## config.mk

```make
export PLATFORM = ihp-sg13g2
export DESIGN_NAME = ctrl_seq
export DESIGN_NICKNAME = d
export VERILOG_FILES = /design/src/rtl/ctrl_pkg.sv /design/src/rtl/ctrl_decode.sv /design/src/rtl/ctrl_seq.sv
export SDC_FILE = /design/constraint.sdc
export NUM_CORES = 1
export LEC_CHECK = 0
export ABC_AREA = 0
export BUFFER_PORTS_ARGS = -buffer_cell sg13g2_buf_2
export CELL_PAD_IN_SITES_DETAIL_PLACEMENT = 1
export CELL_PAD_IN_SITES_GLOBAL_PLACEMENT = 1
export CORE_MARGIN = 25
export CORE_UTILIZATION = 29
export CTS_CLUSTER_SIZE = 5
export DETAILED_ROUTE_END_ITERATION = 7
export PLACE_DENSITY = 0.69
export SLEW_MARGIN = 30
export SYNTH_ARGS = -nofsm -noshare
export SYNTH_HDL_FRONTEND = slang
export SYNTH_HIERARCHICAL = 1
export SYNTH_SLANG_ARGS = --single-unit
```

## constraint.sdc

```tcl
create_clock -name clk -period 2.8 [get_ports clk]
set_input_delay 0.56 -clock clk [delete_from_list [all_inputs] [get_ports clk]]
set_output_delay 0.56 -clock clk [all_outputs]
set_load 0.01 [all_outputs]
```

## src/rtl/ctrl_pkg.sv

```systemverilog
// Opcode map, logic-unit op encodings and decoded-opcode record for the bit-serial control unit.
package ctrl_pkg;

  localparam logic [3:0] OP_NOP0 = 4'h0;
  localparam logic [3:0] OP_LD   = 4'h1;
  localparam logic [3:0] OP_LDC  = 4'h2;
  localparam logic [3:0] OP_AND  = 4'h3;
  localparam logic [3:0] OP_ANDC = 4'h4;
  localparam logic [3:0] OP_OR   = 4'h5;
  localparam logic [3:0] OP_ORC  = 4'h6;
  localparam logic [3:0] OP_XNOR = 4'h7;
  localparam logic [3:0] OP_STO  = 4'h8;
  localparam logic [3:0] OP_STOC = 4'h9;
  localparam logic [3:0] OP_IEN  = 4'hA;
  localparam logic [3:0] OP_OEN  = 4'hB;
  localparam logic [3:0] OP_JMP  = 4'hC;
  localparam logic [3:0] OP_RTN  = 4'hD;
  localparam logic [3:0] OP_SKZ  = 4'hE;
  localparam logic [3:0] OP_NOPF = 4'hF;

  localparam logic [2:0] LUOP_NONE = 3'b000;
  localparam logic [2:0] LUOP_LD   = 3'b001;
  localparam logic [2:0] LUOP_LDC  = 3'b010;
  localparam logic [2:0] LUOP_AND  = 3'b011;
  localparam logic [2:0] LUOP_ANDC = 3'b100;
  localparam logic [2:0] LUOP_OR   = 3'b101;
  localparam logic [2:0] LUOP_ORC  = 3'b110;
  localparam logic [2:0] LUOP_XNOR = 3'b111;

  typedef struct packed {
    logic [2:0] luop;
    logic       is_lu;
    logic       is_sto;
    logic       is_ien;
    logic       is_oen;
    logic       is_jmp;
    logic       is_rtn;
    logic       is_skz;
    logic       is_nop0;
    logic       is_nopf;
  } dec_t;

endpackage

```

## src/rtl/ctrl_decode.sv

```systemverilog
// Combinational opcode decoder: one-hot class flags plus the logic-unit op the opcode implies.
module ctrl_decode
  import ctrl_pkg::*;
(
  input  logic [3:0] op,
  output dec_t       dec
);

  always_comb begin
    dec = '0;
    unique case (op)
      OP_NOP0: dec.is_nop0 = 1'b1;
      OP_STO: begin
        dec.is_sto = 1'b1;
        dec.luop   = LUOP_LD;
      end
      OP_STOC: begin
        dec.is_sto = 1'b1;
        dec.luop   = LUOP_LDC;
      end
      OP_IEN:  dec.is_ien  = 1'b1;
      OP_OEN:  dec.is_oen  = 1'b1;
      OP_JMP:  dec.is_jmp  = 1'b1;
      OP_RTN:  dec.is_rtn  = 1'b1;
      OP_SKZ:  dec.is_skz  = 1'b1;
      OP_NOPF: dec.is_nopf = 1'b1;
      // 1..7 map straight onto the logic-unit encodings
      default: begin
        dec.is_lu = 1'b1;
        dec.luop  = op[2:0];
      end
    endcase
  end

endmodule

```

## src/rtl/ctrl_seq.sv

```systemverilog
// Bit-serial control unit: decodes valid opcodes into registered luop, lane masks and one-cycle strobes.
// All outputs registered (opcode at edge N visible after edge N); a pending skip discards the next valid opcode.
module ctrl_seq
  import ctrl_pkg::*;
#(
  parameter int DATA_W = 8,
  parameter int OP_W   = 4
) (
  input  logic              clk,
  input  logic              rst,
  input  logic [OP_W-1:0]   instruction,
  input  logic              instr_valid,
  input  logic [DATA_W-1:0] data,
  input  logic              rr_zero,
  output logic [2:0]        luop,
  output logic              lu_en,
  output logic [DATA_W-1:0] ien,
  output logic [DATA_W-1:0] oen,
  output logic [DATA_W-1:0] sto,
  output logic              jmp,
  output logic              rtn,
  output logic              flag0,
  output logic              flagf,
  output logic              skip
);

  if (OP_W != 4) begin : g_op_w_check
    $error("ctrl_seq: OP_W must be 4");
  end

  dec_t dec;

  ctrl_decode u_decode (
    .op  (instruction[3:0]),
    .dec (dec)
  );

  logic [2:0]        luop_q,  luop_d;
  logic              lu_en_q, lu_en_d;
  logic [DATA_W-1:0] ien_q,   ien_d;
  logic [DATA_W-1:0] oen_q,   oen_d;
  logic [DATA_W-1:0] sto_q,   sto_d;
  logic              jmp_q,   jmp_d;
  logic              rtn_q,   rtn_d;
  logic              flag0_q, flag0_d;
  logic              flagf_q, flagf_d;
  logic              skip_q,  skip_d;

  always_comb begin
    luop_d  = luop_q;
    ien_d   = ien_q;
    oen_d   = oen_q;
    skip_d  = skip_q;
    lu_en_d = 1'b0;
    sto_d   = '0;
    jmp_d   = 1'b0;
    rtn_d   = 1'b0;
    flag0_d = 1'b0;
    flagf_d = 1'b0;

    if (instr_valid) begin
      if (skip_q) begin
        // discarded opcode only consumes the skip; a skipped RTN/SKZ cannot re-arm it
        skip_d = 1'b0;
      end else begin
        if (dec.is_lu) begin
          luop_d  = dec.luop;
          lu_en_d = 1'b1;
        end
        if (dec.is_sto) begin
          luop_d = dec.luop;
          sto_d  = oen_q;
        end
        if (dec.is_ien) ien_d = data;
        if (dec.is_oen) oen_d = data;
        jmp_d   = dec.is_jmp;
        rtn_d   = dec.is_rtn;
        flag0_d = dec.is_nop0;
        flagf_d = dec.is_nopf;
        if (dec.is_rtn) skip_d = 1'b1;
        if (dec.is_skz) skip_d = rr_zero;
      end
    end
  end

  always_ff @(posedge clk or posedge rst) begin
    if (rst) begin
      luop_q  <= LUOP_NONE;
      lu_en_q <= 1'b0;
      ien_q   <= '0;
      oen_q   <= '0;
      sto_q   <= '0;
      jmp_q   <= 1'b0;
      rtn_q   <= 1'b0;
      flag0_q <= 1'b0;
      flagf_q <= 1'b0;
      skip_q  <= 1'b0;
    end else begin
      luop_q  <= luop_d;
      lu_en_q <= lu_en_d;
      ien_q   <= ien_d;
      oen_q   <= oen_d;
      sto_q   <= sto_d;
      jmp_q   <= jmp_d;
      rtn_q   <= rtn_d;
      flag0_q <= flag0_d;
      flagf_q <= flagf_d;
      skip_q  <= skip_d;
    end
  end

  assign luop  = luop_q;
  assign lu_en = lu_en_q;
  assign ien   = ien_q;
  assign oen   = oen_q;
  assign sto   = sto_q;
  assign jmp   = jmp_q;
  assign rtn   = rtn_q;
  assign flag0 = flag0_q;
  assign flagf = flagf_q;
  assign skip  = skip_q;

endmodule

```

## ihp-sg13g2_excerpts/config.mk

```make
# From ihp-sg13g2/config.mk (excerpt)
# A value set with ?= is a default, which the design's own settings replace.
export DONT_USE_CELLS += \
sg13g2_lgcp_1 \
sg13g2_sighold \
sg13g2_slgcp_1 \
sg13g2_dfrbp_2
export MIN_ROUTING_LAYER    ?= Metal2
export MAX_ROUTING_LAYER    ?= Metal5
```

## ihp-sg13g2_excerpts/tech.lef

```lef
# From ihp-sg13g2/lef/sg13g2_tech.lef (excerpt)
LAYER Metal2
  TYPE ROUTING ;
  DIRECTION VERTICAL ;
  PITCH 0.48 ;
  WIDTH 0.20 ;
END Metal2
LAYER Metal3
  TYPE ROUTING ;
  DIRECTION HORIZONTAL ;
  PITCH 0.42 ;
  WIDTH 0.20 ;
END Metal3
LAYER Metal4
  TYPE ROUTING ;
  DIRECTION VERTICAL ;
  PITCH 0.48 ;
  WIDTH 0.20 ;
END Metal4
LAYER Metal5
  TYPE ROUTING ;
  DIRECTION HORIZONTAL ;
  PITCH 0.42 ;
  WIDTH 0.20 ;
END Metal5
# From ihp-sg13g2/lef/sg13g2_stdcell.lef (excerpt)
SITE CoreSite
  CLASS CORE ;
  SIZE 0.48 BY 3.78 ;
END CoreSite
```

## ihp-sg13g2_excerpts/setRC.tcl

```tcl
# From ihp-sg13g2/setRC.tcl (excerpt)
# kohm/um and pF/um, for estimates until the routed wires are extracted.
set_layer_rc -layer Metal2 -resistance 2.53519E-03 -capacitance 1.69121E-04
set_layer_rc -layer Metal3 -resistance 1.54329E-03 -capacitance 1.82832E-04
set_layer_rc -layer Metal4 -resistance 6.31424E-04 -capacitance 1.66454E-04
set_layer_rc -layer Metal5 -resistance 6.84051E-04 -capacitance 8.57431E-05
set_wire_rc -signal -resistance 2.07259E-03 -capacitance 1.73072E-04
set_wire_rc -clock -resistance 2.48603E-03 -capacitance 1.44812E-04
```

## ihp-sg13g2_excerpts/cells.lib

```liberty
/* Excerpt of the cell library that the flow read, with its values unchanged. It holds, for a
   selection of cell families, the type with the most instances after synthesis of the first run. It
   also covers part of the worst setup path after synthesis of the first run. Some of that path's
   arcs have their delay table, with only the index points near the path's slews and loads. Of an
   arc's conditions, only those that set its delay on the path are kept. The other tables are
   samples, cut to their first index points. Everything else is left out. */
/* ihp-sg13g2/lib/sg13g2_stdcell_typ_1p20V_25C.lib */
library (sg13g2_stdcell_typ_1p20V_25C) {
  delay_model : table_lookup;
  capacitive_load_unit (1,pf);
  leakage_power_unit : "1pW";
  time_unit : "1ns";
  voltage_unit : "1V";
  input_threshold_pct_fall : 50;
  input_threshold_pct_rise : 50;
  nom_temperature : 25;
  nom_voltage : 1.2;
  output_threshold_pct_fall : 50;
  output_threshold_pct_rise : 50;
  slew_lower_threshold_pct_fall : 20;
  slew_lower_threshold_pct_rise : 20;
  slew_upper_threshold_pct_fall : 80;
  slew_upper_threshold_pct_rise : 80;
  operating_conditions (sg13g2_stdcell_typ_1p20V_25C) {
    process : 1;
    temperature : 25;
    voltage : 1.2;
  }
  power_lut_template (POWER_7x7ds1) {
    variable_1 : input_transition_time;
    variable_2 : total_output_net_capacitance;
  }
  lu_table_template (TIMING_DELAY_7x7ds1) {
    variable_1 : input_net_transition;
    variable_2 : total_output_net_capacitance;
  }
  power_lut_template (passive_POWER_7x1ds1) {
    variable_1 : input_transition_time;
  }
  cell (sg13g2_and2_1) {
    area : 9.072;
    cell_leakage_power : 137.61;
    pin (X) {
      direction : "output";
      function : "(A*B)";
    }
    pin (A) {
      direction : "input";
      capacitance : 0.00254256;
    }
    pin (B) {
      direction : "input";
      capacitance : 0.00253612;
    }
  }
  cell (sg13g2_dfrbpq_1) {
    area : 48.9888;
    cell_leakage_power : 510.516;
    pin (Q) {
      direction : "output";
      function : "IQ";
    }
    pin (CLK) {
      direction : "input";
      capacitance : 0.00276968;
      internal_power () {
        rise_power (passive_POWER_7x1ds1) {
          index_1 ("0.0186, 0.0966, 0.174");
          values ( \
            "0.0110468, 0.0106605, 0.0106869" \
          );
        }
      }
    }
    pin (D) {
      direction : "input";
      capacitance : 0.00141962;
    }
    pin (RESET_B) {
      direction : "input";
      capacitance : 0.00508666;
    }
    ff (IQ,IQN) {
      clear : "RESET_B'";
      clocked_on : "CLK";
      next_state : "D";
    }
  }
  cell (sg13g2_mux2_1) {
    area : 18.144;
    cell_leakage_power : 246.339;
    pin (X) {
      direction : "output";
      function : "(!S*A0)+(S*A1)";
      timing () {
        related_pin : "S";
        timing_sense : negative_unate;
        timing_type : combinational;
        when : "(A0 * !A1)";
        cell_fall (TIMING_DELAY_7x7ds1) {
          index_1 ("0.174, 0.3294");
          index_2 ("0.001, 0.0234");
          values ( \
            "0.193266, 0.259153", \
            "0.223782, 0.289763" \
          );
        }
      }
      internal_power () {
        related_pin : "S";
        rise_power (POWER_7x7ds1) {
          index_1 ("0.0186, 0.0966, 0.174");
          index_2 ("0.001, 0.0234");
          values ( \
            "0.00907677, 0.00945737", \
            "0.00898543, 0.00934673", \
            "0.00895423, 0.00924473" \
          );
        }
      }
    }
    pin (A0) {
      direction : "input";
      capacitance : 0.00278055;
    }
    pin (A1) {
      direction : "input";
      capacitance : 0.00288461;
    }
    pin (S) {
      direction : "input";
      capacitance : 0.00505031;
    }
  }
  cell (sg13g2_nor2_1) {
    area : 7.2576;
    cell_leakage_power : 82.9235;
    pin (Y) {
      direction : "output";
      function : "!(A+B)";
      timing () {
        related_pin : "B";
        timing_sense : negative_unate;
        timing_type : combinational;
        cell_fall (TIMING_DELAY_7x7ds1) {
          index_1 ("0.0186, 0.0966");
          index_2 ("0.001, 0.0234");
          values ( \
            "0.0219387, 0.0737406", \
            "0.0431965, 0.119781" \
          );
        }
      }
    }
    pin (A) {
      direction : "input";
      capacitance : 0.00304068;
    }
    pin (B) {
      direction : "input";
      capacitance : 0.00291906;
    }
  }
  cell (sg13g2_nor3_2) {
    area : 16.3296;
    pin (Y) {
      direction : "output";
      function : "!(A+B+C)";
      timing () {
        related_pin : "A";
        timing_sense : negative_unate;
        timing_type : combinational;
        cell_rise (TIMING_DELAY_7x7ds1) {
          index_1 ("0.0186, 0.0966, 0.174");
          index_2 ("0.001, 0.0468");
          values ( \
            "0.0698204, 0.274513", \
            "0.0948904, 0.301871", \
            "0.109775, 0.323608" \
          );
        }
      }
    }
    pin (A) {
      direction : "input";
      capacitance : 0.00575969;
    }
    pin (B) {
      direction : "input";
      capacitance : 0.0057518;
    }
    pin (C) {
      direction : "input";
      capacitance : 0.00557185;
    }
  }
  cell (sg13g2_o21ai_1) {
    area : 9.072;
    pin (Y) {
      direction : "output";
      function : "!((A1+A2)*B1)";
      timing () {
        related_pin : "A2";
        timing_sense : negative_unate;
        timing_type : combinational;
        cell_rise (TIMING_DELAY_7x7ds1) {
          index_1 ("0.0186, 0.0966");
          index_2 ("0.001, 0.0234, 0.039");
          values ( \
            "0.0584838, 0.216364, 0.323736", \
            "0.0878974, 0.251992, 0.359716" \
          );
        }
      }
    }
    pin (A1) {
      direction : "input";
      capacitance : 0.00337155;
    }
    pin (A2) {
      direction : "input";
      capacitance : 0.0033406;
    }
    pin (B1) {
      direction : "input";
      capacitance : 0.00320963;
    }
  }
}
```

Word level (Yosys, flattened, before mapping). Index checks and enable logic that the tools add are counted.

Bitwise gates (word level): 1. Reductions and logical operators: 7. Multiplexer cells: 28. Equality and inequality tests: 9.

Operators with widths (number): == test 4 bit (second input constant) (8); two-way mux 8 bit (3); two-way mux 1 bit (22); one-hot mux 3 bit (3 select lines) (1); AND reduction 3 bit (3); OR reduction 9 bit (1); OR reduction 7 bit (1); two-way mux 3 bit (2); logical NOT 4 bit (1); != test 2 x 1 -> 1 bit (second input constant) (1); OR reduction 2 bit (1); NOT 1 bit (1).

Register bits: 33. Output and inout bits: 33. Logic and storage cells: 55.

Logic depth before layout (Yosys ltp). Gate-level depths: netlist of the first run.

Depth after elaboration: 6. Depth in mapped cells: 5. Gate-level depth less buffers: 4.

By module. The synthesis of the first run kept the hierarchy.

Modules (own cells, without submodules): ctrl_seq (times used 1, cells each 76, area an instance 2209.9 sq um); ctrl_decode (times used 1, cells each 21, area an instance 190.5 sq um).

Least setup slack after synthesis of the first run. Ideal clock, no wire load.

Path kind: input-to-reg. From: input instruction[1]. To: register luop_q[0], in the netlist luop[0]. Buffers on the path: 0. Slack: 1602 ps. Data arrival time: 1076 ps. Data required time: 2678 ps. Stages: 4. Path through: nor3_2 > nor2_1 > o21ai_1 > mux2_1.

Cells in the longest elaborated chain, start to end: 5. Elaborated cells on any way between the ends: 18.

RTL lines: start: declaration (line ctrl_seq.sv:11) `input logic [OP_W-1:0] instruction,`; == test 4 bit / logical NOT 4 bit (equally long branches) (line ctrl_decode.sv:11) `unique case (op)`; OR reduction 7 bit (no line) / OR reduction 2 bit (equally long branches); one-hot mux 3 bit (3 select lines) / two-way mux 1 bit (equally long branches) (line ctrl_decode.sv:11); two-way mux 3 bit / != test 2 x 1 -> 1 bit (equally long branches); two-way mux 3 bit / AND reduction 3 bit (equally long branches); end signal: assignment (line ctrl_seq.sv:99) `luop_q <= luop_d;`; end: declaration (line ctrl_seq.sv:38) `logic [2:0] luop_q, luop_d;`.

Several ways; a longest one is shown, not always the timed one. The select of a mux whose other input is x is not followed. A chain may end at the register's enable or synchronous reset.

Use of the excerpt's cells after synthesis of the first run.
Cells by type: dfrbpq_1 (number 33, area of all instances 1616.6 sq um); mux2_1 (number 20, area of all instances 362.9 sq um); and2_1 (number 14, area of all instances 127.0 sq um); nor2_1 (number 6, area of all instances 43.5 sq um); o21ai_1 (number 2, area of all instances 18.1 sq um); nor3_2 (number 1, area of all instances 16.3 sq um); other types (12) (number 21, area of all instances 215.9 sq um); total (number 97, area of all instances 2400.5 sq um).

Slew, load and delay along the worst setup path after synthesis of the first run. Ideal clock, no wire load.

Path kind: input-to-reg. Input arrival: 0.5600 ns.

Arcs: nor3_2 (pins A->Y, transitions fall->rise, input transition 0.0000 ns, load 0.0082 pF, arc delay 0.0960 ns, output arrival 0.6560 ns); nor2_1 (pins B->Y, transitions rise->fall, input transition 0.0863 ns, load 0.0057 pF, arc delay 0.0558 ns, output arrival 0.7117 ns); o21ai_1 (pins A2->Y, transitions fall->rise, input transition 0.0378 ns, load 0.0153 pF, arc delay 0.1674 ns, output arrival 0.8792 ns); mux2_1 (pins S->X, transitions rise->fall, input transition 0.1852 ns, load 0.0014 pF, arc delay 0.1967 ns, output arrival 1.0759 ns).

Data arrival time: 1.0759 ns. Data required time: 2.6781 ns. Slack: 1.6022 ns.

==> flow_summary.ini, run 1 <==
[routing]
drt-pass1-iter-count = 4
routed_vias = 883
final_antenna_violating_net_count = 0
drc = 0
post_drt_wl_per_cell_um = 31.9
detail_route.vias_per_cell = 5.38
dr.first_iter.drc_count = 46
postRouteWirelength_mm = 5.22

[yosys]
syn_area_per_cell_um2 = 24.7
synth_common_cells = 33 x sg13g2_dfrbpq_1, 20 x sg13g2_mux2_1, 14 x sg13g2_and2_1
yosys.area.top_type_share_pct = 67.3
synth.distinct_cells = 18
yosysTopAreaCell = sg13g2_dfrbpq_1
yosys.cell_count.top_type = sg13g2_dfrbpq_1
synth_cells = 97
syn_area_um2 = 2400
synth.yosys.warnings = 4
synth-main-ff-cell = sg13g2_dfrbpq_1
synthTopCellsByArea = sg13g2_dfrbpq_1 67%, sg13g2_mux2_1 15%, sg13g2_and2_1 5.3%
synth_fp_nets = 113
ys_ff_latch = 33
synth-seq-area-share_pct = 67.3

[cells_and_area]
final_nets = 175
area_growth_pct = 25.3
layout-drive-gt1-share_pct = 38.4
num_antenna_cells = 0
final-seq-area_um2 = 1620
final_design_area_no_fill_um2 = 3010
multi_input_gate_area_um2 = 740
fillCellCount = 530

[global_routing]
overflow = 0
first_global_vias = 995
groute.usage.overall_pct = 3.70
grt_antenna_before_repair = 0
grt_pass1_wl_mm = 7.54
grt_max_degree = 9

[worst_setup_path]
cp-start-kind = input pin
critPathCaptureType = register
crit_type = input pin to register
cp_max_fo = 8
cp_data_required_time_ns = 2.90
crit_arrival_ns = 1.36

[floorplanning]
ios = 49
die_w_um = 141
tapcell.inserted = 0
initial_core_util_pct = 30.6
floorplan.die.height_um = 141
placement_rows = 23
floorplan.core_area_um2 = 7850
floorplan.die_area_um2 = 19900

[power]
p_leak_nw = 307
p_per_area_nw_per_um2 = 370
totalPowerFinal_w = 0.00111
ir_drop_uv = 1560

[placement]
hpwlAfterDp_mm = 4.23
gp_routability_congestion = 0.556
place.port_buffers = 48
placedInstanceArea_um2 = 2840

[sta]
grt_setup_unrepaired = no
final-hold-violation-count = 0
fin_tns_setup_ns = 0
finalClockSkew_ns = 0.00129
setup_viol = 0
fanout_violations = 0
fmax_mhz = 793
timing.final.max_slew_violations = 0
final_clock_period_utilization_by_the_worst_path_pct = 45.0
timing_worst_slew_pin_value_ns = 0.218
slew_headroom_pct = 91.3
final_period_minus_worst_setup_slack_ns = 1.26

[clock_network]
clock_path_buffers = 2
cts-hold-fix-buffers = 0
worstSkewPairLatency_ns = 0.22
cts_root_buf = sg13g2_buf_4
cts.repair.resized = 0
cts-buffers-inserted = 9
cts_setup_buffers = 0
cts.htree.levels = 3
clk_pin_slew_worst_paths_ns = 0.04
cts.sinks = 33
cts_tree = built

[hold_path]
hp-class = register to register

[outcome]
outcome = finished clean

[job]
timing.max_cap.violations = 0
cell families (layout without fill, tap and decap cells):
family | Yosys count | in the layout | share of synthesized area (%)
flops | 33 | 33 | 67.3
buf+inv | 4 | 71 | 1.81
mux | 21 | 21 | 15.9
simple gates | 36 | 36 | 13.6
compound gates | 3 | 3 | 1.28
per-layer routing:
metal	global-route usage (%)	vias to the layer above	wire [µm]
Metal1	-	481	-
Metal2	8.79	394	2690
Metal3	6.27	8	2510
Metal4	0	0	31
Metal5	0	-	0
critical path, cell delays in order:
cell	delay, ns
sg13g2_buf_2	0.10
sg13g2_nand2_1	0.13
sg13g2_nor3_1	0.15
sg13g2_nand2_2	0.23
sg13g2_mux2_1	0.19
cell type report:
class                   count  area share [%]
repair buffers             53            15.7
inverters                   2           0.362
clock buffers               9            4.34
multi-input cells          60            24.6
flip-flops and latches     33            53.7
clock inverters             7            1.27
final timing paths:
kind / start / end / slack [ns] / cells past startpoint
min reg2reg: oen[3] / sto[3] / 0.29 / 1
max in group asynchronous: rst / lu_en / 1.60 / 4
min: oen[3] / sto[3] / 0.29 / 1
max: instruction[3] / ien[5] / 1.54 / 5
max reg2reg: skip / ien[5] / 1.79 / 4
min in group asynchronous: rst / ien[5] / 0.67 / 2
placed cells by master, fill, tap and decap left out, types with 5 or more instances in the layout:
master,n
sg13g2_buf_2,48
sg13g2_dfrbpq_1,33
sg13g2_mux2_1,20
sg13g2_and2_1,14
sg13g2_inv_1,9
sg13g2_buf_4,9
sg13g2_nor2_1,6
sg13g2_buf_1,5
state kept, by name, summed over array words and instances (netlist names):
name,count
flag0,1
flagf,1
ien,8
jmp,1
lu_en,1
luop,3
oen,8
rtn,1
skip,1
sto,8
power by group:
part | internal, W | switching (W)
sequential | 0.000720 | 0.0000249
combinational | 0.0000733 | 0.0000606
clock | 0.000125 | 0.000109
per-stage QoR:
step / instances / util (%) / setup slack (ns) / hold slack (ns)
3_3_place_gp: 148 / 36.2 / 1.33 / 0.276
6_report: 164 / 38.3 / 1.54 / 0.287
4_1_cts: 164 / 38.3 / 1.54 / 0.290
2_1_floorplan: 97 / - / 1.46 / 0.292
5_1_grt: 164 / 38.3 / 1.44 / 0.305
3_5_place_dp: 148 / 36.2 / 1.31 / 0.278
Note: power is estimated with default switching activity, not from simulation.
==> run 2: changes to the inputs <==
--- a/config.mk
+++ b/config.mk
@@ -13,7 +13,7 @@
 export CORE_UTILIZATION = 29
 export CTS_CLUSTER_SIZE = 5
 export DETAILED_ROUTE_END_ITERATION = 7
-export PLACE_DENSITY = 0.69
+export PLACE_DENSITY = 0.71
 export SLEW_MARGIN = 30
 export SYNTH_ARGS = -nofsm -noshare
 export SYNTH_HDL_FRONTEND = slang
==> constraint.sdc (replaced) <==
create_clock -name clk -period 1.1 [get_ports clk]
set_input_delay 0.22 -clock clk [delete_from_list [all_inputs] [get_ports clk]]
set_output_delay 0.22 -clock clk [all_outputs]
set_load 0.01 [all_outputs]
==> flow_summary.ini, run 2 (synthesis gave the netlist of run 1 again) <==
[outcome]
outcome = finished clean

[clock_network]
cts.htree.levels = 3
clock_path_buffers = 2
worstSkewPairLatency_ns = 0.22
cts_root_buf = sg13g2_buf_4
cts.repair.resized = 0
cts_tree = built
cts-hold-fix-buffers = 0
cts_setup_buffers = 0
cts-buffers-inserted = 9
cts.sinks = 33
clk_pin_slew_worst_paths_ns = 0.04

[global_routing]
grt_antenna_before_repair = 0
groute.usage.overall_pct = 4.00
grt_max_degree = 9
overflow = 0
grt_pass1_wl_mm = 8.04
first_global_vias = 1024

[cells_and_area]
most_common_cell_after_layout_fill_and_taps_aside = sg13g2_buf_2
final_nets = 180
layout-drive-gt1-share_pct = 40.8
area_growth_pct = 28.0
final-instance-count-excl-fill = 169
most_frequent_cells_in_the_layout = 51 x sg13g2_buf_2, 33 x sg13g2_dfrbpq_1, 20 x sg13g2_mux2_1
num_antenna_cells = 0

[sta]
final-hold-violation-count = 0
timing.final.max_slew_violations = 0
fmax_mhz = 1150
final_clock_period_utilization_by_the_worst_path_pct = 78.7
grt_setup_unrepaired = no
fin_tns_setup_ns = 0
timing_worst_slew_pin_value_ns = 0.221
fanout_violations = 0
setup_viol = 0
finalClockSkew_ns = 0.00345
final_period_minus_worst_setup_slack_ns = 0.866
slew_headroom_pct = 91.2
smallest_hold_slack_ns = 0.193

[worst_setup_path]
crit_arrival_ns = 0.97
reg2reg_setup_slack_ns = 0.31
cp_max_fo = 8
r2r_start = skip
cp-start-kind = input pin
cp_data_required_time_ns = 1.20
worstRegToRegCells = 3
critPathCaptureType = register
worst_r2r_endpoint = sto[1]
crit_type = input pin to register

[floorplanning]
tapcell.inserted = 0
floorplan.die_area_um2 = 19900
ios = 49
placement_rows = 23
initial_core_util_pct = 30.6
floorplan.die.height_um = 141
floorplan.core_area_um2 = 7850
die_w_um = 141

[routing]
post_drt_wl_per_cell_um = 32.6
final_antenna_violating_net_count = 0
drt-pass1-iter-count = 4
postRouteWirelength_mm = 5.51
drc = 0
dr.first_iter.drc_count = 19
routed_vias = 921
detail_route.vias_per_cell = 5.45

[hold_path]
min-delay-start = instr_valid
hp-class = input pin to register
min_path_cells = 3
hold_end = skip

[placement]
hpwlAfterDp_mm = 4.42
place.port_buffers = 48
placedCellCount = 153
gp_routability_congestion = 0.557

[power]
p_per_area_nw_per_um2 = 932
ir_drop_uv = 3360
p_leak_nw = 303

[job]
timing.max_cap.violations = 0
-- run 2: cell count changes in the layout (fill, tap and decap cells not counted), sizes merged --
cell  change
buf       +5
-- run 2: routing by layer --
layer	wire length, µm	global-route usage [%]	vias up	part of all wire (%)
Metal2	2900	9.85	416	53
Metal3	2490	6.41	16	45
Metal4	124	0.141	0	2.2
Metal1	-	-	489	-
Metal5	0	0	-	0
-- run 2: how the worst max path moves through the flow --
stage	startpoint	endpoint	slack (ns)	depth (start not counted)
final	instruction[3]	ien[5]	0.23	6
after global placement	instruction[3]	ien[4]	0.07	6
after detailed placement	instruction[3]	ien[5]	0.02	6
after CTS	instruction[3]	ien[5]	0.25	6
after global routing	instruction[3]	ien[2]	0.21	6
after floorplan	rst	flag0	0.10	1
-- run 2: cell type report --
| type | instances | area, µm² |
|---|---|---|
| multi-input cells | 60 | 740 |
| flip-flops and latches | 33 | 1620 |
| inverters | 2 | 10.9 |
| repair buffers | 58 | 535 |
| fillers | 533 | 4770 |
| clock inverters | 7 | 38.1 |
| clock buffers | 9 | 131 |
-- run 2: power by group --
group          total, W  internal, W  switching [W]
Sequential      0.00190      0.00183      0.0000642
Clock          0.000616     0.000318       0.000297
Combinational  0.000351     0.000192       0.000159
Total           0.00286      0.00234       0.000520
-- run 2: critical path, cell delays in order --
cell and delay, ns:
sg13g2_buf_2 0.10, sg13g2_nand2_1 0.13, sg13g2_nor3_1 0.17, sg13g2_nand2_2 0.07
sg13g2_buf_4 0.12, sg13g2_mux2_1 0.15
-- run 2: metrics by stage --
step	setup WS, ns	instance area [µm²]	total power, W	utilization (%)
floorplan	0.100	2400	0.00206	-
global placement	0.0724	2900	0.00226	37.0
detailed placement	0.0169	2900	0.00228	37.0
CTS	0.250	3070	0.00290	39.2
global route	0.209	3070	0.00299	39.2
finish	0.234	3070	0.00286	39.2
==> run 3: changes to the inputs <==
--- a/config.mk
+++ b/config.mk
@@ -13,7 +13,7 @@
 export CORE_UTILIZATION = 29
 export CTS_CLUSTER_SIZE = 5
 export DETAILED_ROUTE_END_ITERATION = 7
-export PLACE_DENSITY = 0.71
+export PLACE_DENSITY = 0.69
 export SLEW_MARGIN = 30
 export SYNTH_ARGS = -nofsm -noshare
 export SYNTH_HDL_FRONTEND = slang
==> constraint.sdc (replaced) <==
create_clock -name clk -period 0.8 [get_ports clk]
set_input_delay 0.16 -clock clk [delete_from_list [all_inputs] [get_ports clk]]
set_output_delay 0.16 -clock clk [all_outputs]
set_load 0.01 [all_outputs]
==> flow_summary.ini, run 3 (synthesis gave the netlist of run 1 again) <==
[global_routing]
grt_pass1_wl_mm = 7.55
groute.usage.overall_pct = 3.72
overflow = 0
first_global_vias = 1038
grt_antenna_before_repair = 0
grt_max_degree = 9

[placement]
place.port_buffers = 48
placedInstanceArea_um2 = 3040
placedCellCount = 166
hpwlAfterDp_mm = 4.24
gp_routability_congestion = 0.553

[routing]
routed_vias = 935
detail_route.vias_per_cell = 5.11
post_drt_wl_per_cell_um = 28.9
dr.first_iter.drc_count = 63
final_antenna_violating_net_count = 0
drc = 0
postRouteWirelength_mm = 5.30
drt-pass1-iter-count = 4

[job]
timing.max_cap.violations = 0

[cells_and_area]
most_frequent_cells_in_the_layout = 52 x sg13g2_buf_2, 32 x sg13g2_dfrbpq_1, 20 x sg13g2_mux2_1
layout-drive-gt1-share_pct = 39.9
final-instance-count-excl-fill = 183
area_growth_pct = 34.2
most_common_cell_after_layout_fill_and_taps_aside = sg13g2_buf_2
final_nets = 194
final_design_area_no_fill_um2 = 3220
num_antenna_cells = 0

[clock_network]
cts.htree.levels = 3
cts.sinks = 33
cts_root_buf = sg13g2_buf_4
cts_tree = built
worstSkewPairLatency_ns = 0.22
clock_path_buffers = 2
clk_pin_slew_worst_paths_ns = 0.04
cts-buffers-inserted = 9

[floorplanning]
tapcell.inserted = 0
floorplan.die.height_um = 141
floorplan.die_area_um2 = 19900
placement_rows = 23
initial_core_util_pct = 30.6
ios = 49
floorplan.core_area_um2 = 7850
die_w_um = 141

[worst_setup_path]
critical_path_cell_count = 3
reg2reg_setup_slack_ns = 0.04
worst_path_max_delay_cell = sg13g2_dfrbpq_2
crit_arrival_ns = 0.87
critPathCaptureType = register
worst_path_dominant_cell_family = flip-flops
timing.critical_path.buf_inv = 0
critical_path.startpoint = skip
r2r_start = skip
critical_path.max_stage_delay_ns = 0.19
endpoint = luop[2]
cp_data_required_time_ns = 0.91
cp-start-kind = register
path_cells = nor2b_2, o21ai_1, mux2_1
cp_max_fo = 6
worstRegToRegCells = 3
crit_type = register to register
worst_r2r_endpoint = luop[2]

[power]
p_per_area_nw_per_um2 = 1230
p_leak_nw = 295
ir_drop_uv = 3470

[sta]
setup_viol = 0
finalClockSkew_ns = 0.00369
final_clock_period_utilization_by_the_worst_path_pct = 95.5
final-hold-violation-count = 0
final_period_minus_worst_setup_slack_ns = 0.764
fmax_mhz = 1310
fin_tns_setup_ns = 0
grt_setup_unrepaired = yes
fanout_violations = 0
timing.final.max_slew_violations = 0
timing_worst_slew_pin_value_ns = 0.223
slew_headroom_pct = 91.1

[outcome]
outcome = finished clean

[hold_path]
hp-class = input pin to register
run 3: layout make-up:
class | instances | area, µm²
inverters | 2 | 12.7
clock buffers | 9 | 131
multi-input cells | 60 | 740
repair buffers | 72 | 682
fillers | 530 | 4620
flip-flops and latches | 33 | 1620
clock inverters | 7 | 38.1
run 3: worst min path at each step:
stage                        end      startpoint  slack, ns  depth (start not counted)
after global placement    sto[4]          oen[4]       0.28                          1
after detailed placement  sto[2]          oen[2]       0.28                          1
after CTS                 oen[5]         data[5]       0.13                          2
after global routing      oen[5]         data[5]       0.12                          2
final                     ien[5]         data[5]       0.14                          2
after floorplan            flag0  instruction[3]       0.27                          2
run 3: stage by stage:
stage | worst slack, ns | hold WS [ns] | util, % | total power [W]
after floorplan | 0.00224 | 0.272 | - | 0.00283
after global placement | -0.0901 | 0.276 | 38.8 | 0.00312
after detailed placement | -0.142 | 0.280 | 38.8 | 0.00314
after CTS | 0.00210 | 0.125 | 41.0 | 0.00400
after global routing | -0.0365 | 0.116 | 41.1 | 0.00412
final | 0.0357 | 0.135 | 41.1 | 0.00395
run 3: layer usage:
layer / routed length [µm] / vias up / global-route usage, % / share of wire [%]
Metal1: - / 516 / - / -
Metal2: 2770 / 410 / 9.00 / 52
Metal3: 2480 / 9 / 6.18 / 47
Metal4: 50 / 0 / 0 / 0.94
Metal5: 0 / - / 0 / 0
run 3: report_power, final:
group | internal (W) | total (W) | switching, W
combinational | 0.000280 | 0.000500 | 0.000220
clock | 0.000438 | 0.000846 | 0.000408
sequential | 0.00252 | 0.00260 | 0.0000831
run 3: repair_timing:
action	CTS	global route
setup buffers	0	1
resized for setup	0	1
hold buffers	0	0
pin swaps	1	1
endpoints found under the setup margin	1	27
